**src/rtl/program_sequencer.sv**
```systemverilog
// Step sequencer driving the downstream overflow timeout counter: walks a programmable
// table of {duration, action} entries, one counter run per step.
module program_sequencer #(
   parameter int unsigned STEPS        = 8,
   parameter int unsigned ADDR_BITS    = 3,
   parameter int unsigned COUNTER_BITS = 32,
   parameter int unsigned ACT_BITS     = 8
) (
   input  logic                    i_CLK,
   input  logic                    i_RST_N,
   input  logic                    i_WR_EN,
   input  logic [ADDR_BITS-1:0]    i_WR_ADDR,
   input  logic [COUNTER_BITS-1:0] i_WR_DUR,
   input  logic [ACT_BITS-1:0]     i_WR_ACT,
   input  logic [ADDR_BITS-1:0]    i_LAST,
   input  logic                    i_LOOP,
   input  logic                    i_START,
   input  logic                    i_ABORT,
   input  logic                    i_CNT_OVF,
   output logic [COUNTER_BITS-1:0] o_CNT_LIM,
   output logic                    o_CNT_RST,
   output logic [ADDR_BITS-1:0]    o_STEP,
   output logic [ACT_BITS-1:0]     o_ACT,
   output logic                    o_BUSY,
   output logic                    o_DONE
);

   localparam logic [ADDR_BITS:0]   NUM_STEPS = (ADDR_BITS + 1)'(STEPS);
   localparam logic [ADDR_BITS-1:0] LAST_MAX  = ADDR_BITS'(STEPS - 1);

   typedef enum logic [1:0] {StIdle, StLoad, StRun, StDone} state_e;

   state_e                  state_q, state_d;
   logic [ADDR_BITS-1:0]    step_q, step_d;
   logic [ADDR_BITS-1:0]    last_q, last_d;
   logic                    loop_q, loop_d;
   logic [COUNTER_BITS-1:0] cnt_lim_q, cnt_lim_d;
   logic                    cnt_rst_q, cnt_rst_d;
   logic [ACT_BITS-1:0]     act_q, act_d;
   logic                    busy_q, busy_d;
   logic                    done_q, done_d;
   logic                    wr_ok;

   logic [COUNTER_BITS-1:0] dur_tbl_q [STEPS];
   logic [ACT_BITS-1:0]     act_tbl_q [STEPS];

   assign wr_ok = i_WR_EN && !busy_q && ({1'b0, i_WR_ADDR} < NUM_STEPS);

   always_ff @(posedge i_CLK or negedge i_RST_N) begin
      if (!i_RST_N) begin
         for (int i = 0; i < int'(STEPS); i++) begin
            dur_tbl_q[i] <= '0;
            act_tbl_q[i] <= '0;
         end
      end else if (wr_ok) begin
         dur_tbl_q[i_WR_ADDR] <= i_WR_DUR;
         act_tbl_q[i_WR_ADDR] <= i_WR_ACT;
      end
   end

   // Abort wins over every other transition and leaves the counter cleared for one cycle.
   always_comb begin
      state_d   = state_q;
      step_d    = step_q;
      last_d    = last_q;
      loop_d    = loop_q;
      cnt_rst_d = 1'b0;
      unique case (state_q)
         StIdle: begin
            if (i_START && !i_ABORT) begin
               state_d = StLoad;
               step_d  = '0;
               last_d  = (i_LAST > LAST_MAX) ? LAST_MAX : i_LAST;
               loop_d  = i_LOOP;
            end
         end
         StLoad: begin
            if (i_ABORT) begin
               state_d   = StIdle;
               cnt_rst_d = 1'b1;
            end else begin
               state_d = StRun;
            end
         end
         StRun: begin
            if (i_ABORT) begin
               state_d   = StIdle;
               cnt_rst_d = 1'b1;
            end else if (i_CNT_OVF) begin
               if (step_q < last_q) begin
                  step_d  = step_q + ADDR_BITS'(1);
                  state_d = StLoad;
               end else if (loop_q) begin
                  step_d  = '0;
                  state_d = StLoad;
               end else begin
                  state_d = StDone;
               end
            end
         end
         StDone: state_d = StIdle;
         default: state_d = StIdle;
      endcase
      if (state_d == StLoad) cnt_rst_d = 1'b1;
   end

   // Outputs are computed from the next state so every port comes straight from a flop.
   always_comb begin
      cnt_lim_d = cnt_lim_q;
      act_d     = '0;
      if (state_d == StLoad) begin
         cnt_lim_d = dur_tbl_q[step_d];
         act_d     = act_tbl_q[step_d];
      end else if (state_d == StRun) begin
         act_d = act_q;
      end
      busy_d = (state_d == StLoad) || (state_d == StRun);
      done_d = (state_d == StDone);
   end

   always_ff @(posedge i_CLK or negedge i_RST_N) begin
      if (!i_RST_N) begin
         state_q   <= StIdle;
         step_q    <= '0;
         last_q    <= '0;
         loop_q    <= 1'b0;
         cnt_lim_q <= '0;
         cnt_rst_q <= 1'b1;
         act_q     <= '0;
         busy_q    <= 1'b0;
         done_q    <= 1'b0;
      end else begin
         state_q   <= state_d;
         step_q    <= step_d;
         last_q    <= last_d;
         loop_q    <= loop_d;
         cnt_lim_q <= cnt_lim_d;
         cnt_rst_q <= cnt_rst_d;
         act_q     <= act_d;
         busy_q    <= busy_d;
         done_q    <= done_d;
      end
   end

   assign o_CNT_LIM = cnt_lim_q;
   assign o_CNT_RST = cnt_rst_q;
   assign o_STEP    = step_q;
   assign o_ACT     = act_q;
   assign o_BUSY    = busy_q;
   assign o_DONE    = done_q;

endmodule

```
**config.mk**
```make
export PLATFORM = ihp-sg13g2
export DESIGN_NAME = program_sequencer
export DESIGN_NICKNAME = d
export VERILOG_FILES = /design/src/rtl/program_sequencer.sv
export SDC_FILE = /design/constraint.sdc
export NUM_CORES = 1
export LEC_CHECK = 0
export BUFFER_PORTS_ARGS = -buffer_cell sg13g2_buf_4
export CAP_MARGIN = 5
export CORE_AREA = 20 20 244 247
export CTS_BUF_LIST = sg13g2_buf_8
export CTS_CLUSTER_DIAMETER = 80
export CTS_CLUSTER_SIZE = 8
export DETAILED_ROUTE_END_ITERATION = 8
export DIE_AREA = 0 0 264 267
export PLACE_DENSITY = 0.83
export SLEW_MARGIN = 20
export SYNTH_ARGS = -nofsm -noshare
export SYNTH_HDL_FRONTEND = slang
export SYNTH_SLANG_ARGS = --single-unit
```
**constraint.sdc**
```tcl
create_clock -name i_CLK -period 2.2 [get_ports i_CLK]
set_input_delay 0.22 -clock i_CLK [delete_from_list [all_inputs] [get_ports i_CLK]]
set_output_delay 0.22 -clock i_CLK [all_outputs]
set_load 0.005 [all_outputs]
```
**ihp-sg13g2_excerpts/config.mk**
```make
# Excerpt of ihp-sg13g2/config.mk
# A value set with ?= is a default, which the design's own settings replace.
export DONT_USE_CELLS += \
sg13g2_lgcp_1 \
sg13g2_sighold \
sg13g2_slgcp_1 \
sg13g2_dfrbp_2
export IO_PLACER_V ?= Metal2
export IO_PLACER_H ?= Metal3
export MIN_ROUTING_LAYER    ?= Metal2
export MAX_ROUTING_LAYER    ?= Metal5
```
**ihp-sg13g2_excerpts/tech.lef**
```lef
# Excerpt of ihp-sg13g2/lef/sg13g2_tech.lef
LAYER Metal1
  TYPE ROUTING ;
  DIRECTION HORIZONTAL ;
  PITCH 0.42 ;
  WIDTH 0.16 ;
END Metal1
LAYER Metal2
  TYPE ROUTING ;
  DIRECTION VERTICAL ;
  PITCH 0.48 ;
  WIDTH 0.20 ;
END Metal2
LAYER Metal3
  TYPE ROUTING ;
  DIRECTION HORIZONTAL ;
  PITCH 0.42 ;
  WIDTH 0.20 ;
END Metal3
LAYER Metal4
  TYPE ROUTING ;
  DIRECTION VERTICAL ;
  PITCH 0.48 ;
  WIDTH 0.20 ;
END Metal4
LAYER Metal5
  TYPE ROUTING ;
  DIRECTION HORIZONTAL ;
  PITCH 0.42 ;
  WIDTH 0.20 ;
END Metal5
# Excerpt of ihp-sg13g2/lef/sg13g2_stdcell.lef
SITE CoreSite
  CLASS CORE ;
  SIZE 0.48 BY 3.78 ;
END CoreSite
```
**ihp-sg13g2_excerpts/setRC.tcl**
```tcl
# Excerpt of ihp-sg13g2/setRC.tcl
# kohm/um and pF/um, for estimates until the routed wires are extracted.
set_layer_rc -layer Metal2 -resistance 2.53519E-03 -capacitance 1.69121E-04
set_layer_rc -layer Metal3 -resistance 1.54329E-03 -capacitance 1.82832E-04
set_layer_rc -layer Metal4 -resistance 6.31424E-04 -capacitance 1.66454E-04
set_layer_rc -layer Metal5 -resistance 6.84051E-04 -capacitance 8.57431E-05
set_wire_rc -signal -resistance 2.07259E-03 -capacitance 1.73072E-04
set_wire_rc -clock -resistance 2.48603E-03 -capacitance 1.44812E-04
```
**ihp-sg13g2_excerpts/cells.lib**
```liberty
/* An excerpt, not the whole library; the values are those that the flow read. Cells: for some kinds
   of gate, the type with the most total area after synthesis of the first run. Some cells of the
   worst setup path after synthesis of the first run are included. Delay tables are given for some
   arcs of that path, cut to the rows and columns near its slews and loads. Of an arc's conditions,
   only those that set its delay on the path are kept. Other cells, attributes and tables are
   omitted. */
/* ihp-sg13g2/lib/sg13g2_stdcell_typ_1p20V_25C.lib */
library (sg13g2_stdcell_typ_1p20V_25C) {
  delay_model : table_lookup;
  capacitive_load_unit (1,pf);
  leakage_power_unit : "1pW";
  time_unit : "1ns";
  voltage_unit : "1V";
  input_threshold_pct_fall : 50;
  input_threshold_pct_rise : 50;
  nom_temperature : 25;
  nom_voltage : 1.2;
  output_threshold_pct_fall : 50;
  output_threshold_pct_rise : 50;
  slew_lower_threshold_pct_fall : 20;
  slew_lower_threshold_pct_rise : 20;
  slew_upper_threshold_pct_fall : 80;
  slew_upper_threshold_pct_rise : 80;
  operating_conditions (sg13g2_stdcell_typ_1p20V_25C) {
    process : 1;
    temperature : 25;
    voltage : 1.2;
  }
  lu_table_template (TIMING_DELAY_7x7ds1) {
    variable_1 : input_net_transition;
    variable_2 : total_output_net_capacitance;
  }
  cell (sg13g2_a221oi_1) {
    area : 14.5152;
    cell_leakage_power : 157.856;
    pin (Y) {
      direction : "output";
      function : "!((A1*A2)+(B1*B2)+C1)";
      timing () {
        related_pin : "A2";
        timing_sense : negative_unate;
        timing_type : combinational;
        when : "(A1 * B1 * !B2 * !C1)";
        cell_rise (TIMING_DELAY_7x7ds1) {
          index_1 ("0.0186, 0.0966");
          index_2 ("0.001, 0.0234");
          values ( \
            "0.118621, 0.318279", \
            "0.148888, 0.349803" \
          );
        }
      }
    }
    pin (A1) {
      direction : "input";
      capacitance : 0.00296655;
      rise_capacitance : 0.00294125;
      fall_capacitance : 0.00299185;
    }
    pin (A2) {
      direction : "input";
      capacitance : 0.00300247;
      rise_capacitance : 0.00305076;
      fall_capacitance : 0.00295419;
    }
    pin (B1) {
      direction : "input";
      capacitance : 0.00292453;
      rise_capacitance : 0.00291621;
      fall_capacitance : 0.00293285;
    }
    pin (B2) {
      direction : "input";
      capacitance : 0.00302059;
      rise_capacitance : 0.00308525;
      fall_capacitance : 0.00295594;
    }
    pin (C1) {
      direction : "input";
      capacitance : 0.0028559;
      rise_capacitance : 0.00293337;
      fall_capacitance : 0.00277843;
    }
  }
  cell (sg13g2_and2_1) {
    area : 9.072;
    pin (X) {
      direction : "output";
      function : "(A*B)";
      timing () {
        related_pin : "A";
        timing_sense : positive_unate;
        timing_type : combinational;
        cell_rise (TIMING_DELAY_7x7ds1) {
          index_1 ("0.0186, 0.0966, 0.174");
          index_2 ("0.001, 0.0234, 0.039");
          values ( \
            "0.0662975, 0.135082, 0.178785", \
            "0.0984872, 0.168245, 0.211872", \
            "0.119611, 0.190195, 0.234048" \
          );
        }
      }
    }
    pin (A) {
      direction : "input";
      capacitance : 0.00254256;
      rise_capacitance : 0.00254437;
      fall_capacitance : 0.00254074;
    }
    pin (B) {
      direction : "input";
      capacitance : 0.00253612;
      rise_capacitance : 0.0025895;
      fall_capacitance : 0.00248274;
    }
  }
  cell (sg13g2_and2_2) {
    area : 10.8864;
    pin (X) {
      direction : "output";
      function : "(A*B)";
      timing () {
        related_pin : "A";
        timing_sense : positive_unate;
        timing_type : combinational;
        cell_rise (TIMING_DELAY_7x7ds1) {
          index_1 ("0.0186, 0.0966");
          index_2 ("0.001, 0.0468, 0.078");
          values ( \
            "0.0820807, 0.159907, 0.203916", \
            "0.118442, 0.19711, 0.241118" \
          );
        }
      }
    }
    pin (A) {
      direction : "input";
      capacitance : 0.00253864;
      rise_capacitance : 0.00254264;
      fall_capacitance : 0.00253463;
    }
    pin (B) {
      direction : "input";
      capacitance : 0.00255322;
      rise_capacitance : 0.00261141;
      fall_capacitance : 0.00249503;
    }
  }
  cell (sg13g2_buf_4) {
    area : 14.5152;
    pin (X) {
      direction : "output";
      function : "A";
      timing () {
        related_pin : "A";
        timing_sense : positive_unate;
        timing_type : combinational;
        cell_rise (TIMING_DELAY_7x7ds1) {
          index_1 ("0.0966, 0.174, 0.3294");
          index_2 ("0.001, 0.0936");
          values ( \
            "0.112562, 0.189354", \
            "0.142069, 0.221334", \
            "0.186016, 0.270647" \
          );
        }
      }
    }
    pin (A) {
      direction : "input";
      capacitance : 0.00370215;
      rise_capacitance : 0.0038592;
      fall_capacitance : 0.00354511;
    }
  }
  cell (sg13g2_dfrbpq_1) {
    area : 48.9888;
    cell_leakage_power : 510.516;
    pin (Q) {
      direction : "output";
      function : "IQ";
      timing () {
        related_pin : "CLK";
        timing_sense : non_unate;
        timing_type : rising_edge;
        cell_fall (TIMING_DELAY_7x7ds1) {
          index_1 ("0.0186, 0.0966");
          index_2 ("0.001, 0.0234");
          values ( \
            "0.154285, 0.209118", \
            "0.191894, 0.246853" \
          );
        }
      }
    }
    pin (CLK) {
      direction : "input";
      capacitance : 0.00276968;
      rise_capacitance : 0.00296935;
      fall_capacitance : 0.00253673;
    }
    pin (D) {
      direction : "input";
      capacitance : 0.00141962;
      rise_capacitance : 0.00140953;
      fall_capacitance : 0.00142972;
    }
    pin (RESET_B) {
      direction : "input";
      capacitance : 0.00508666;
      rise_capacitance : 0.00509659;
      fall_capacitance : 0.00507838;
    }
    ff (IQ,IQN) {
      clear : "RESET_B'";
      clocked_on : "CLK";
      next_state : "D";
    }
  }
  cell (sg13g2_inv_4) {
    area : 10.8864;
    pin (Y) {
      direction : "output";
      function : "!(A)";
      timing () {
        related_pin : "A";
        timing_sense : negative_unate;
        timing_type : combinational;
        cell_rise (TIMING_DELAY_7x7ds1) {
          index_1 ("0.0186, 0.0966");
          index_2 ("0.001, 0.0936, 0.156");
          values ( \
            "0.01671, 0.0844096, 0.127816", \
            "0.031066, 0.126824, 0.17191" \
          );
        }
      }
    }
    pin (A) {
      direction : "input";
      capacitance : 0.0112211;
      rise_capacitance : 0.0114223;
      fall_capacitance : 0.0110198;
    }
  }
  cell (sg13g2_mux2_1) {
    area : 18.144;
    cell_leakage_power : 246.339;
    pin (X) {
      direction : "output";
      function : "(!S*A0)+(S*A1)";
    }
    pin (A0) {
      direction : "input";
      capacitance : 0.00278055;
      rise_capacitance : 0.00282301;
      fall_capacitance : 0.00273808;
    }
    pin (A1) {
      direction : "input";
      capacitance : 0.00288461;
      rise_capacitance : 0.0029269;
      fall_capacitance : 0.00284232;
    }
    pin (S) {
      direction : "input";
      capacitance : 0.00505031;
      rise_capacitance : 0.00509659;
      fall_capacitance : 0.00500403;
    }
  }
  cell (sg13g2_o21ai_1) {
    area : 9.072;
    cell_leakage_power : 126.64;
    pin (Y) {
      direction : "output";
      function : "!((A1+A2)*B1)";
    }
    pin (A1) {
      direction : "input";
      capacitance : 0.00337155;
      rise_capacitance : 0.00346418;
      fall_capacitance : 0.00327892;
    }
    pin (A2) {
      direction : "input";
      capacitance : 0.0033406;
      rise_capacitance : 0.00352754;
      fall_capacitance : 0.00315366;
    }
    pin (B1) {
      direction : "input";
      capacitance : 0.00320963;
      rise_capacitance : 0.00329962;
      fall_capacitance : 0.00311964;
    }
  }
  cell (sg13g2_or2_2) {
    area : 10.8864;
    pin (X) {
      direction : "output";
      function : "(A+B)";
      timing () {
        related_pin : "A";
        timing_sense : positive_unate;
        timing_type : combinational;
        cell_fall (TIMING_DELAY_7x7ds1) {
          index_1 ("0.0186, 0.0966");
          index_2 ("0.001, 0.0468, 0.078");
          values ( \
            "0.120569, 0.199018, 0.236608", \
            "0.151225, 0.230196, 0.268125" \
          );
        }
      }
    }
    pin (A) {
      direction : "input";
      capacitance : 0.00245609;
      rise_capacitance : 0.00244437;
      fall_capacitance : 0.00246782;
    }
    pin (B) {
      direction : "input";
      capacitance : 0.00228363;
      rise_capacitance : 0.00233603;
      fall_capacitance : 0.00223122;
    }
  }
}
```
# == The excerpt's cells in the synthesized netlist of the first run ==
# synth_cells_by_type
lib_cell,n,area_um2
dfrbpq_1,372,18223.8
mux2_1,279,5062.2
a221oi_1,101,1466.0
o21ai_1,98,889.1
and2_1,36,326.6
buf_4,4,58.1
and2_2,1,10.9
inv_4,1,10.9
or2_2,1,10.9
types not in the excerpt (24),459,4215.8
all cells,1352,30274.2

# == Cell delays on the worst setup path before layout of the first run ==
# No wires, ideal clock.
# synth_path_start
kind,register -> register
launch_clock_arrival_ns,0.0000
# synth_path_arcs
lib_cell,arc,edge_in_out,in_slew_ns,output_load_pF,arc_delay_ns
dfrbpq_1,CLK->Q,rise->fall,0.0000,0.0134,0.1757
buf_8,A->X,fall->fall,0.0501,0.0282,0.0877
inv_4,A->Y,fall->rise,0.0271,0.0090,0.0244
a221oi_1,A1->Y,rise->fall,0.0185,0.0036,0.0626
buf_4,A->X,fall->fall,0.0725,0.0271,0.1066
or2_2,A->X,fall->fall,0.0369,0.0090,0.1414
a221oi_1,B1->Y,fall->rise,0.0422,0.0039,0.1292
buf_4,A->X,rise->rise,0.1186,0.0417,0.1550
and2_2,A->X,rise->rise,0.0609,0.0173,0.1297
buf_16,A->X,rise->rise,0.0556,0.0898,0.0916
buf_16,A->X,rise->rise,0.0375,0.0292,0.0707
a221oi_1,B1->Y,rise->fall,0.0221,0.0062,0.0694
a221oi_1,A2->Y,fall->rise,0.0848,0.0025,0.1581
and2_1,A->X,rise->rise,0.1027,0.0014,0.1014
# synth_capture
arrival_ns,1.5036
required_ns,2.0833
path_slack_ns,0.5797

==> results.json, run 1 <==
{
  "powerDensity_mw_per_mm2": 570.9,
  "grt_pass1_vias": 11850,
  "core.rowCount": 59,
  "finalSetupViolations": 0,
  "synthCells": 1352,
  "path_clk_slew_ps": 30,
  "hold_start": "i_ABORT",
  "final_area_sq_mm": 0.03343,
  "fin_nets": 1636,
  "swShare": 0.1899,
  "end_kind": "flip-flop",
  "cp_num_buf_inv": 3,
  "required_ps": 2370,
  "ys_ff_latch": 372,
  "drv_fanout": 0,
  "cts-root-buf": "buf_8",
  "die_w_um": 264,
  "h-tree-depth": 3,
  "well_tap_count": 0,
  "combPwrFrac": 0.156,
  "via_per_inst": 7.037,
  "worstSetupStartpoint": "o_STEP[2]$_DFF_PN0_",
  "core_sq_mm": 0.04989,
  "drc_errors": 0,
  "synth_area_per_cell_sq_um": 22.39,
  "dp_hpwl_um": 41760,
  "start_kind": "flip-flop",
  "fp.dieH_um": 267,
  "path_class": "flip-flop to flip-flop",
  "grt_pass1_wl_um": 87050,
  "ys_warn_count": 1,
  "maxCapViolCount": 0,
  "internal_power_mw": 15.46,
  "slowest_delay_ps": 230,
  "yosysSeqAreaShare": 0.6020,
  "postPlaceCellArea_sq_mm": 0.03204,
  "synth_fp_nets": 1405,
  "grt_usage": 0.1037,
  "peakVddDrop_mv": 6.650,
  "antenna_left": 0,
  "totalWireLength_um": 56510,
  "grt_max_degree": 9,
  "antenna_cells": 0,
  "hold_violations": 0,
  "finClkSkew_ps": 11.40,
  "whs_ps": 91.49,
  "period_needed_ps": 2095,
  "cts_tree": "built",
  "r2r_start": "o_STEP[2]$_DFF_PN0_",
  "synth_cell_types": 33,
  "insertion_delay_ps": 300,
  "initial_core_util": 0.6069,
  "gp_congestion": 0.4924,
  "syn2layout_area_growth_pct": 10.42,
  "worstPathCellList": "buf_1, nor2b_2, nor3_1, nand3b_1, nand3_1, buf_4, buf_1, a21o_1, a221oi_1, a221oi_1, and2_1",
  "num_vias": 11140,
  "firstDrtPassIters": 4,
  "finalMaxSlewViolations": 0,
  "min_path_type": "input port to flip-flop",
  "critPathArrivalTime_ps": 2270,
  "crit_fanout": 8,
  "p_sw_mw": 3.624,
  "cts_num_sinks": 372,
  "final_util": 0.6701,
  "io_buffers": 98,
  "seqPwrFrac": 0.659,
  "max_freq_mhz": 477.3,
  "path_delay_family": "simple AND/OR/NAND/NOR gates",
  "drive_gt1_frac": 0.1352,
  "hold_buffers": 0,
  "p_clk_frac": 0.185,
  "nFillCells": 2157,
  "grt.overflow.total": 0,
  "run_status": "complete, no violations",
  "min_period_over_period": 0.9522,
  "slew-limit-headroom": 0.7991,
  "dieArea_sq_mm": 0.07049,
  "wl_per_cell_um": 35.70,
  "p_leak_nw": 1280,
  "p_total_mw": 19.08,
  "antenna_found_initial": 0,
  "cts_max_path_buffers": 3,
  "drtIter0Drc": 550,
  "worst_slew_pin_slew_ps": 503.8,
  "numCtsBuffers": 56,
  "io_pins": 99,
  "synth_area_sq_mm": 0.03028,
  "crit_path_top_delay_cell": "nand3b_1",
  "setup_tns_ps": 0
}
cells in the mapped netlist, drive strengths merged:
cell type / n / area share
or2: 11 / 0.0034
a22oi: 24 / 0.0086
or3: 2 / 0.00084
inv: 68 / 0.012
xor2: 1 / 0.00048
o21ai: 98 / 0.029
nor2: 42 / 0.010
mux2: 279 / 0.17
nand4: 7 / 0.0025
a21oi: 8 / 0.0024
nor4: 1 / 0.00072
a21o: 64 / 0.027
and2: 37 / 0.011
nand2: 72 / 0.017
nand3: 10 / 0.0030
nand3b: 2 / 0.00084
buf: 132 / 0.045
a221oi: 101 / 0.048
dfrbpq: 372 / 0.60
nor2b: 7 / 0.0025
nor3: 5 / 0.0015
nand2b: 9 / 0.0031
stage by stage:
step	worst slack, ps	cells
after detailed placement	129.2	1522
after global routing	-2.979	1583
after floorplan	579.7	1352
after global placement	239.2	1522
final	105.1	1583
after CTS	106.9	1580
metal layers:
metal | up-vias | part of all wire | GRT usage | wire length (um)
Metal1 | 5582 | - | - | -
Metal2 | 5341 | 0.51 | 0.2510 | 29070
Metal3 | 216 | 0.46 | 0.1713 | 26170
Metal4 | 0 | 0.022 | 0 | 1265
Metal5 | - | 0 | 0 | 0
path summary, 6_finish.rpt:
check / depth (start not counted) / endpoint / slack, ps
worst max register to register: 11 / o_CNT_LIM[9]$_DFFE_PN0P_ / 110
max in group asynchronous: 4 / o_CNT_RST$_DFF_PN1_ / 1240
min in group asynchronous: 2 / dur_tbl_q[204]$_DFFE_PN0P_ / 240
worst min-delay path: 2 / state_q[1]$_DFF_PN0_ / 90
worst max-delay path: 11 / o_CNT_LIM[9]$_DFFE_PN0P_ / 110
worst min register to register: 2 / dur_tbl_q[95]$_DFFE_PN0P_ / 300
kinds of logic after synthesis:
family	count (synthesis)	synth area share
XOR/XNOR	1	0.0004795
buffers and inverters	200	0.05771
AO/OA/AOI/OAI	295	0.1156
multiplexers	279	0.1672
AND/OR/NAND/NOR	205	0.05700
flip-flops	372	0.6020
layout make-up:
type,count,area [sq um],share of cell area
Inverter,68,375.6,0.01124
Clock inverter,1,10.89,0.0003257
Multi-Input combinational cell,780,10310,0.3084
Timing Repair Buffer,305,3164,0.09466
Clock buffer,57,1344,0.04022
Sequential cell,372,18220,0.5452
placed cells by master (no fill, tap or decap), types with 2 or more instances in the layout:
cell,n
or3_1,2
or2_1,10
dfrbpq_1,372
nor3_1,5
a22oi_1,24
inv_4,2
buf_4,108
nand2_1,71
inv_1,67
buf_1,161
nand3_1,10
nor2b_2,3
a21o_1,64
buf_8,64
buf_2,29
o21ai_1,98
nand2b_1,7
and2_1,36
mux2_1,279
a221oi_1,101
nor2_1,41
nor2b_1,4
nand2b_2,2
nand3b_1,2
a21oi_1,7
nand4_1,7
what timing repair did:
action / CTS / global route
setup buffers: 0 / 3
hold endpoints to repair: 0 / 0
resized for setup: 0 / 1
endpoints found under the setup margin: 0 / 17
registers in the layout (all words and copies together), names as in the netlist:
name	flops
o_CNT_LIM	32
o_CNT_RST	1
o_DONE	1
state_q	2
loop_q	1
o_STEP	3
dur_tbl_q	256
last_q	3
act_tbl_q	64
o_ACT	8
o_BUSY	1
power groups by stage:
| stage | registers, mW | clock network [mW] | logic (mW) |
|---|---|---|---|
| floorplan | 12.4 | 0 | 1.96 |
| global placement | 12.6 | 0 | 2.84 |
| detailed placement | 12.6 | 0 | 2.94 |
| CTS | 12.6 | 3.53 | 2.96 |
| global route | 12.7 | 3.76 | 3.24 |
| finish | 12.6 | 3.53 | 2.97 |
worst register-to-register path: stages (launching register included):
cell and delay, ps:
dfrbpq_1 190, buf_1 180, nor2b_2 170, nor3_1 210
nand3b_1 230, nand3_1 130, buf_4 160, buf_1 190
a21o_1 140, a221oi_1 70, a221oi_1 200, and2_1 110
No activity file was read; power rests on OpenSTA's default activity.
==> run 2, diff against run 1 <==
CORE_AREA = 20 20 246 249   (was 20 20 244 247)
CTS_BUF_LIST = unset   (was sg13g2_buf_8)
DIE_AREA = 0 0 266 269   (was 0 0 264 267)
PLACE_DENSITY = 0.82   (was 0.83)
SLEW_MARGIN = 25   (was 20)
TNS_END_PERCENT = 30   (was unset)
==> results.json, run 2 (same netlist as run 1, synthesis figures left out) <==
{
  "wl_metal2_um": 28730,
  "hold_violations": 0,
  "slew-limit-headroom": 0.7898,
  "io_buffers": 98,
  "antenna_left": 0,
  "min_path_type": "input port to flip-flop",
  "period_needed_ps": 2063,
  "wl_metal3_um": 26330,
  "syn2layout_area_growth_pct": 13.78,
  "grt_max_degree": 9,
  "cts_tree": "built",
  "whs_ps": 64.95,
  "peakVddDrop_mv": 12.87,
  "largest_reg_flops": 256,
  "path_class": "flip-flop to flip-flop",
  "numCtsBuffers": 56,
  "io_pins": 99,
  "path_clk_slew_ps": 30,
  "p_leak_nw": 1282,
  "via_per_inst": 7.030,
  "dieArea_sq_mm": 0.07155,
  "worstSetupStartpoint": "last_q[1]$_DFFE_PN0P_",
  "antenna_found_initial": 0,
  "wl_per_cell_um": 35.52,
  "drive_gt1_frac": 0.1365,
  "num_vias": 11120,
  "max_freq_mhz": 484.8,
  "antenna_cells": 0,
  "grt_pass1_vias": 12220,
  "well_tap_count": 0,
  "min_period_over_period": 0.9376,
  "route.metal4.wl_um": 1084,
  "critPathArrivalTime_ps": 2260,
  "finalSetupViolations": 0,
  "drc_errors": 0,
  "gp_congestion": 0.4992,
  "crit_fanout": 8,
  "cts_num_sinks": 372,
  "fin_nets": 1634,
  "h-tree-depth": 3,
  "mostFrequentLayoutCell": "dfrbpq_1",
  "run_status": "complete, no violations",
  "end_kind": "flip-flop",
  "rsz0062_at_grt": "false",
  "drv_fanout": 0,
  "p_total_mw": 20.89,
  "cts_max_path_buffers": 3,
  "final_cell_mix": "dfrbpq_1, mux2_1, buf_1",
  "fp.dieH_um": 269,
  "hold_start": "i_ABORT",
  "powerDensity_mw_per_mm2": 606.5,
  "dp_hpwl_um": 40730,
  "insertion_delay_ps": 320,
  "finClkSkew_ps": 6.653,
  "grt.overflow.total": 0,
  "die_w_um": 266,
  "finalMaxSlewViolations": 0,
  "drtIter0Drc": 573,
  "grt_usage": 0.1032,
  "core.rowCount": 59,
  "core_sq_mm": 0.05031,
  "totalWireLength_um": 56200,
  "nFillCells": 2065,
  "worst_slew_pin_slew_ps": 527.0,
  "start_kind": "flip-flop",
  "maxCapViolCount": 0,
  "firstDrtPassIters": 5,
  "grt_pass1_wl_um": 88530,
  "setup_tns_ps": 0,
  "initial_core_util": 0.6017,
  "r2r_start": "last_q[1]$_DFFE_PN0P_",
  "largest_register": "dur_tbl_q",
  "hold_buffers": 0,
  "r2r_slack_ps": 140,
  "cts-root-buf": "buf_8",
  "required_ps": 2400
}
==> run 2: cell types whose count changed in the layout (fill, tap and decap cells not counted), moves of 2 or more <==
cell,change
buf_1,-3
buf_16,+48
buf_2,+2
buf_8,-49
inv_2,+2
==> run 2: worst paths after layout <==
path / end / cells past startpoint
hold / removal: state_q[1]$_DFF_PN0_ / 2
hold reg to reg: dur_tbl_q[68]$_DFFE_PN0P_ / 2
max in group asynchronous: act_tbl_q[33]$_DFFE_PN0P_ / 4
min in group asynchronous: dur_tbl_q[84]$_DFFE_PN0P_ / 2
setup / recovery: o_CNT_LIM[27]$_DFFE_PN0P_ / 11
setup reg to reg: o_CNT_LIM[27]$_DFFE_PN0P_ / 11
==> run 2: critical path, stage by stage, from the launching register on <==
cell and delay [ps]:
dfrbpq_1 180, nand2b_2 110, a221oi_1 220, buf_1 170
nor4_2 80, a221oi_1 170, and2_2 260, buf_2 180
buf_1 150, a221oi_1 110, a221oi_1 170, and2_1 130
==> run 2: report_power, final <==
part           switching (mW)  internal (mW)
clock                    1.87           3.46
combinational            1.29           1.70
sequential              0.706           11.9
total                    3.87           17.0
==> run 2: routing by layer <==
layer,GRT usage,part of all wire,vias up
Metal5,0,0.00094,-
Metal3,0.1724,0.47,183
Metal2,0.2457,0.51,5365
Metal1,-,-,5570
Metal4,0.001192,0.019,4
==> run 2: cell type report <==
| type | instances | area [sq um] | share of cell area |
|---|---|---|---|
| clock inverter | 2 | 14.52 | 0.0004214 |
| timing repair buffer | 303 | 3137 | 0.09107 |
| inverter | 68 | 375.6 | 0.01090 |
| clock buffer | 57 | 2390 | 0.06937 |
| sequential | 372 | 18230 | 0.5291 |
| multi-input combinational | 780 | 10300 | 0.2991 |
==> run 2: timing repair <==
action,in CTS,in global routing
resized for setup,0,3
setup endpoints to repair,0,24
setup buffers,0,1
==> run 2: through the flow <==
| stage | util | cell area, sq um | cells | setup WS (ps) |
|---|---|---|---|---|
| after floorplan | - | 30280 | 1352 | 579.7 |
| after global placement | 0.6365 | 32030 | 1522 | 215.6 |
| after detailed placement | 0.6365 | 32030 | 1522 | 137.9 |
| after CTS | 0.6843 | 34430 | 1581 | 114.3 |
| after global routing | 0.6846 | 34450 | 1582 | 11.16 |
| final | 0.6846 | 34450 | 1582 | 137.3 |
==> run 3, diff against run 2 <==
CORE_AREA = 20 20 239 242   (was 20 20 246 249)
DIE_AREA = 0 0 259 262   (was 0 0 266 269)
GPL_TIMING_DRIVEN = 1   (was unset)
PLACE_DENSITY = 0.86   (was 0.82)
clock period = 2.46 ns   (was 2.2 ns; I/O delays follow)
==> results.json, run 3 (same netlist as run 1, synthesis figures left out) <==
{
  "hold_violations": 0,
  "initial_core_util": 0.6323,
  "dieArea_sq_mm": 0.06786,
  "slowest_delay_ps": 300,
  "required_ps": 2650,
  "path_clk_slew_ps": 30,
  "cts_tree": "built",
  "grt_usage": 0.1103,
  "grt_pass1_vias": 12120,
  "core_sq_mm": 0.04788,
  "io_buffers": 98,
  "stdcell_count": 1578,
  "final_cell_mix": "dfrbpq_1, mux2_1, buf_1",
  "path_common_cell": "a221oi_1",
  "place_inst": 1516,
  "well_tap_count": 0,
  "period_needed_ps": 2300,
  "drtIter0Drc": 708,
  "worst_slew_pin_slew_ps": 600.3,
  "whs_ps": 83.16,
  "core.rowCount": 58,
  "finalMaxSlewViolations": 0,
  "grt_max_degree": 9,
  "swShare": 0.1884,
  "p_clk_frac": 0.256,
  "rsz0062_at_grt": "false",
  "antenna_found_initial": 0,
  "slew-limit-headroom": 0.7606,
  "h-tree-depth": 3,
  "end_kind": "flip-flop",
  "powerDensity_mw_per_mm2": 545.4,
  "drv_fanout": 0,
  "worstSetupStartpoint": "o_STEP[0]$_DFF_PN0_",
  "num_vias": 11630,
  "p_sw_mw": 3.523,
  "run_status": "complete, no violations",
  "worstPathCellList": "nor2b_1, a221oi_1, buf_2, buf_1, o21ai_1, nand2_2, a221oi_1, buf_1, buf_1, a221oi_1, a221oi_1, and2_1",
  "crit_path_top_delay_cell": "a221oi_1",
  "p_leak_nw": 1147,
  "antenna_left": 0,
  "drc_errors": 0,
  "crit_fanout": 8,
  "fin_nets": 1630,
  "largest_reg_flops": 256,
  "finClkSkew_ps": 7.610,
  "finalSetupViolations": 0,
  "hold_buffers": 0,
  "grt.overflow.total": 0,
  "totalWireLength_um": 57540,
  "grt_pass1_wl_um": 88750,
  "die_w_um": 259,
  "internal_power_mw": 15.17,
  "cts_num_sinks": 372,
  "largest_register": "dur_tbl_q",
  "min_period_over_period": 0.9352,
  "path_class": "flip-flop to flip-flop",
  "seqPwrFrac": 0.603,
  "mostFrequentLayoutCell": "dfrbpq_1",
  "max_freq_mhz": 434.7,
  "cts_max_path_buffers": 3,
  "critPathArrivalTime_ps": 2490,
  "wl_per_cell_um": 36.46,
  "combPwrFrac": 0.141,
  "syn2layout_area_growth_pct": 13.21,
  "insertion_delay_ps": 320,
  "min_path_type": "input port to flip-flop",
  "hold_start": "i_ABORT",
  "r2r_start": "o_STEP[0]$_DFF_PN0_",
  "via_per_inst": 7.367,
  "io_pins": 99,
  "dp_hpwl_um": 41330,
  "setup_tns_ps": 0,
  "numCtsBuffers": 56,
  "drive_gt1_frac": 0.1210,
  "peakVddDrop_mv": 4.966,
  "maxCapViolCount": 0,
  "gp_congestion": 0.4885,
  "fp.dieH_um": 262,
  "cts-root-buf": "buf_8",
  "start_kind": "flip-flop",
  "firstDrtPassIters": 5,
  "antenna_cells": 0
}
[run 3: cell types whose count changed in the layout (fill, tap and decap cells not counted), sizes merged]
| cell | previous run | this run |
|---|---|---|
| buf | 360 | 356 |
[run 3: path summary, 6_finish.rpt]
check / to / slack, ps / cells past startpoint
worst max-delay path: o_CNT_LIM[7]$_DFFE_PN0P_ / 160 / 12
worst min-delay path: state_q[1]$_DFF_PN0_ / 80 / 2
worst max register to register: o_CNT_LIM[7]$_DFFE_PN0P_ / 160 / 12
worst min register to register: dur_tbl_q[14]$_DFFE_PN0P_ / 300 / 2
max in group asynchronous: dur_tbl_q[158]$_DFFE_PN0P_ / 1420 / 5
min in group asynchronous: dur_tbl_q[69]$_DFFE_PN0P_ / 260 / 2
[run 3: power by group through the flow]
stage	clock network (mW)	logic [mW]	registers (mW)
6_report	4.79	2.63	11.3
5_1_grt	4.98	2.88	11.4
4_1_cts	4.78	2.63	11.3
3_5_place_dp	0	2.59	11.3
3_3_place_gp	0	2.47	11.3
2_1_floorplan	0	1.75	11.1
[run 3: per-layer routing]
| layer | track usage | vias to the layer above | routed length [um] |
|---|---|---|---|
| Metal1 | - | 5583 | - |
| Metal2 | 0.2725 | 5667 | 29700 |
| Metal3 | 0.1755 | 370 | 25500 |
| Metal4 | 0.002274 | 5 | 2314 |
| Metal5 | 0 | - | 23 |
[run 3: worst max-delay path: cells and delay by family (launching register included)]
kind | cells | cell delay (ps)
buffers and inverters | 4 | 670
AO/OA/AOI/OAI | 5 | 940
AND/OR/NAND/NOR | 3 | 320
flip-flops | 1 | 240
[run 3: cell type report]
type / instances / area, sq um
clock buffer: 57 / 2390
inverter: 68 / 375.6
fill: 1843 / 13610
clock inverter: 2 / 14.52
sequential: 372 / 18220
multi-input combinational: 780 / 10300
timing repair buffer: 299 / 2968
[run 3: through the flow]
stage	setup WS [ps]	cell area [sq um]	util	power, mW
6_report	159.5	34280	0.7158	18.70
5_1_grt	32.94	34280	0.7158	19.25
4_1_cts	158.2	34250	0.7153	18.68
3_5_place_dp	191.0	31850	0.6651	13.88
3_3_place_gp	370.5	31850	0.6651	13.73
2_1_floorplan	839.7	30280	-	12.80
[run 3: repair_timing]
action / CTS / global route
resized for setup: 0 / 0
setup endpoints to repair: 0 / 9
setup buffers: 0 / 3
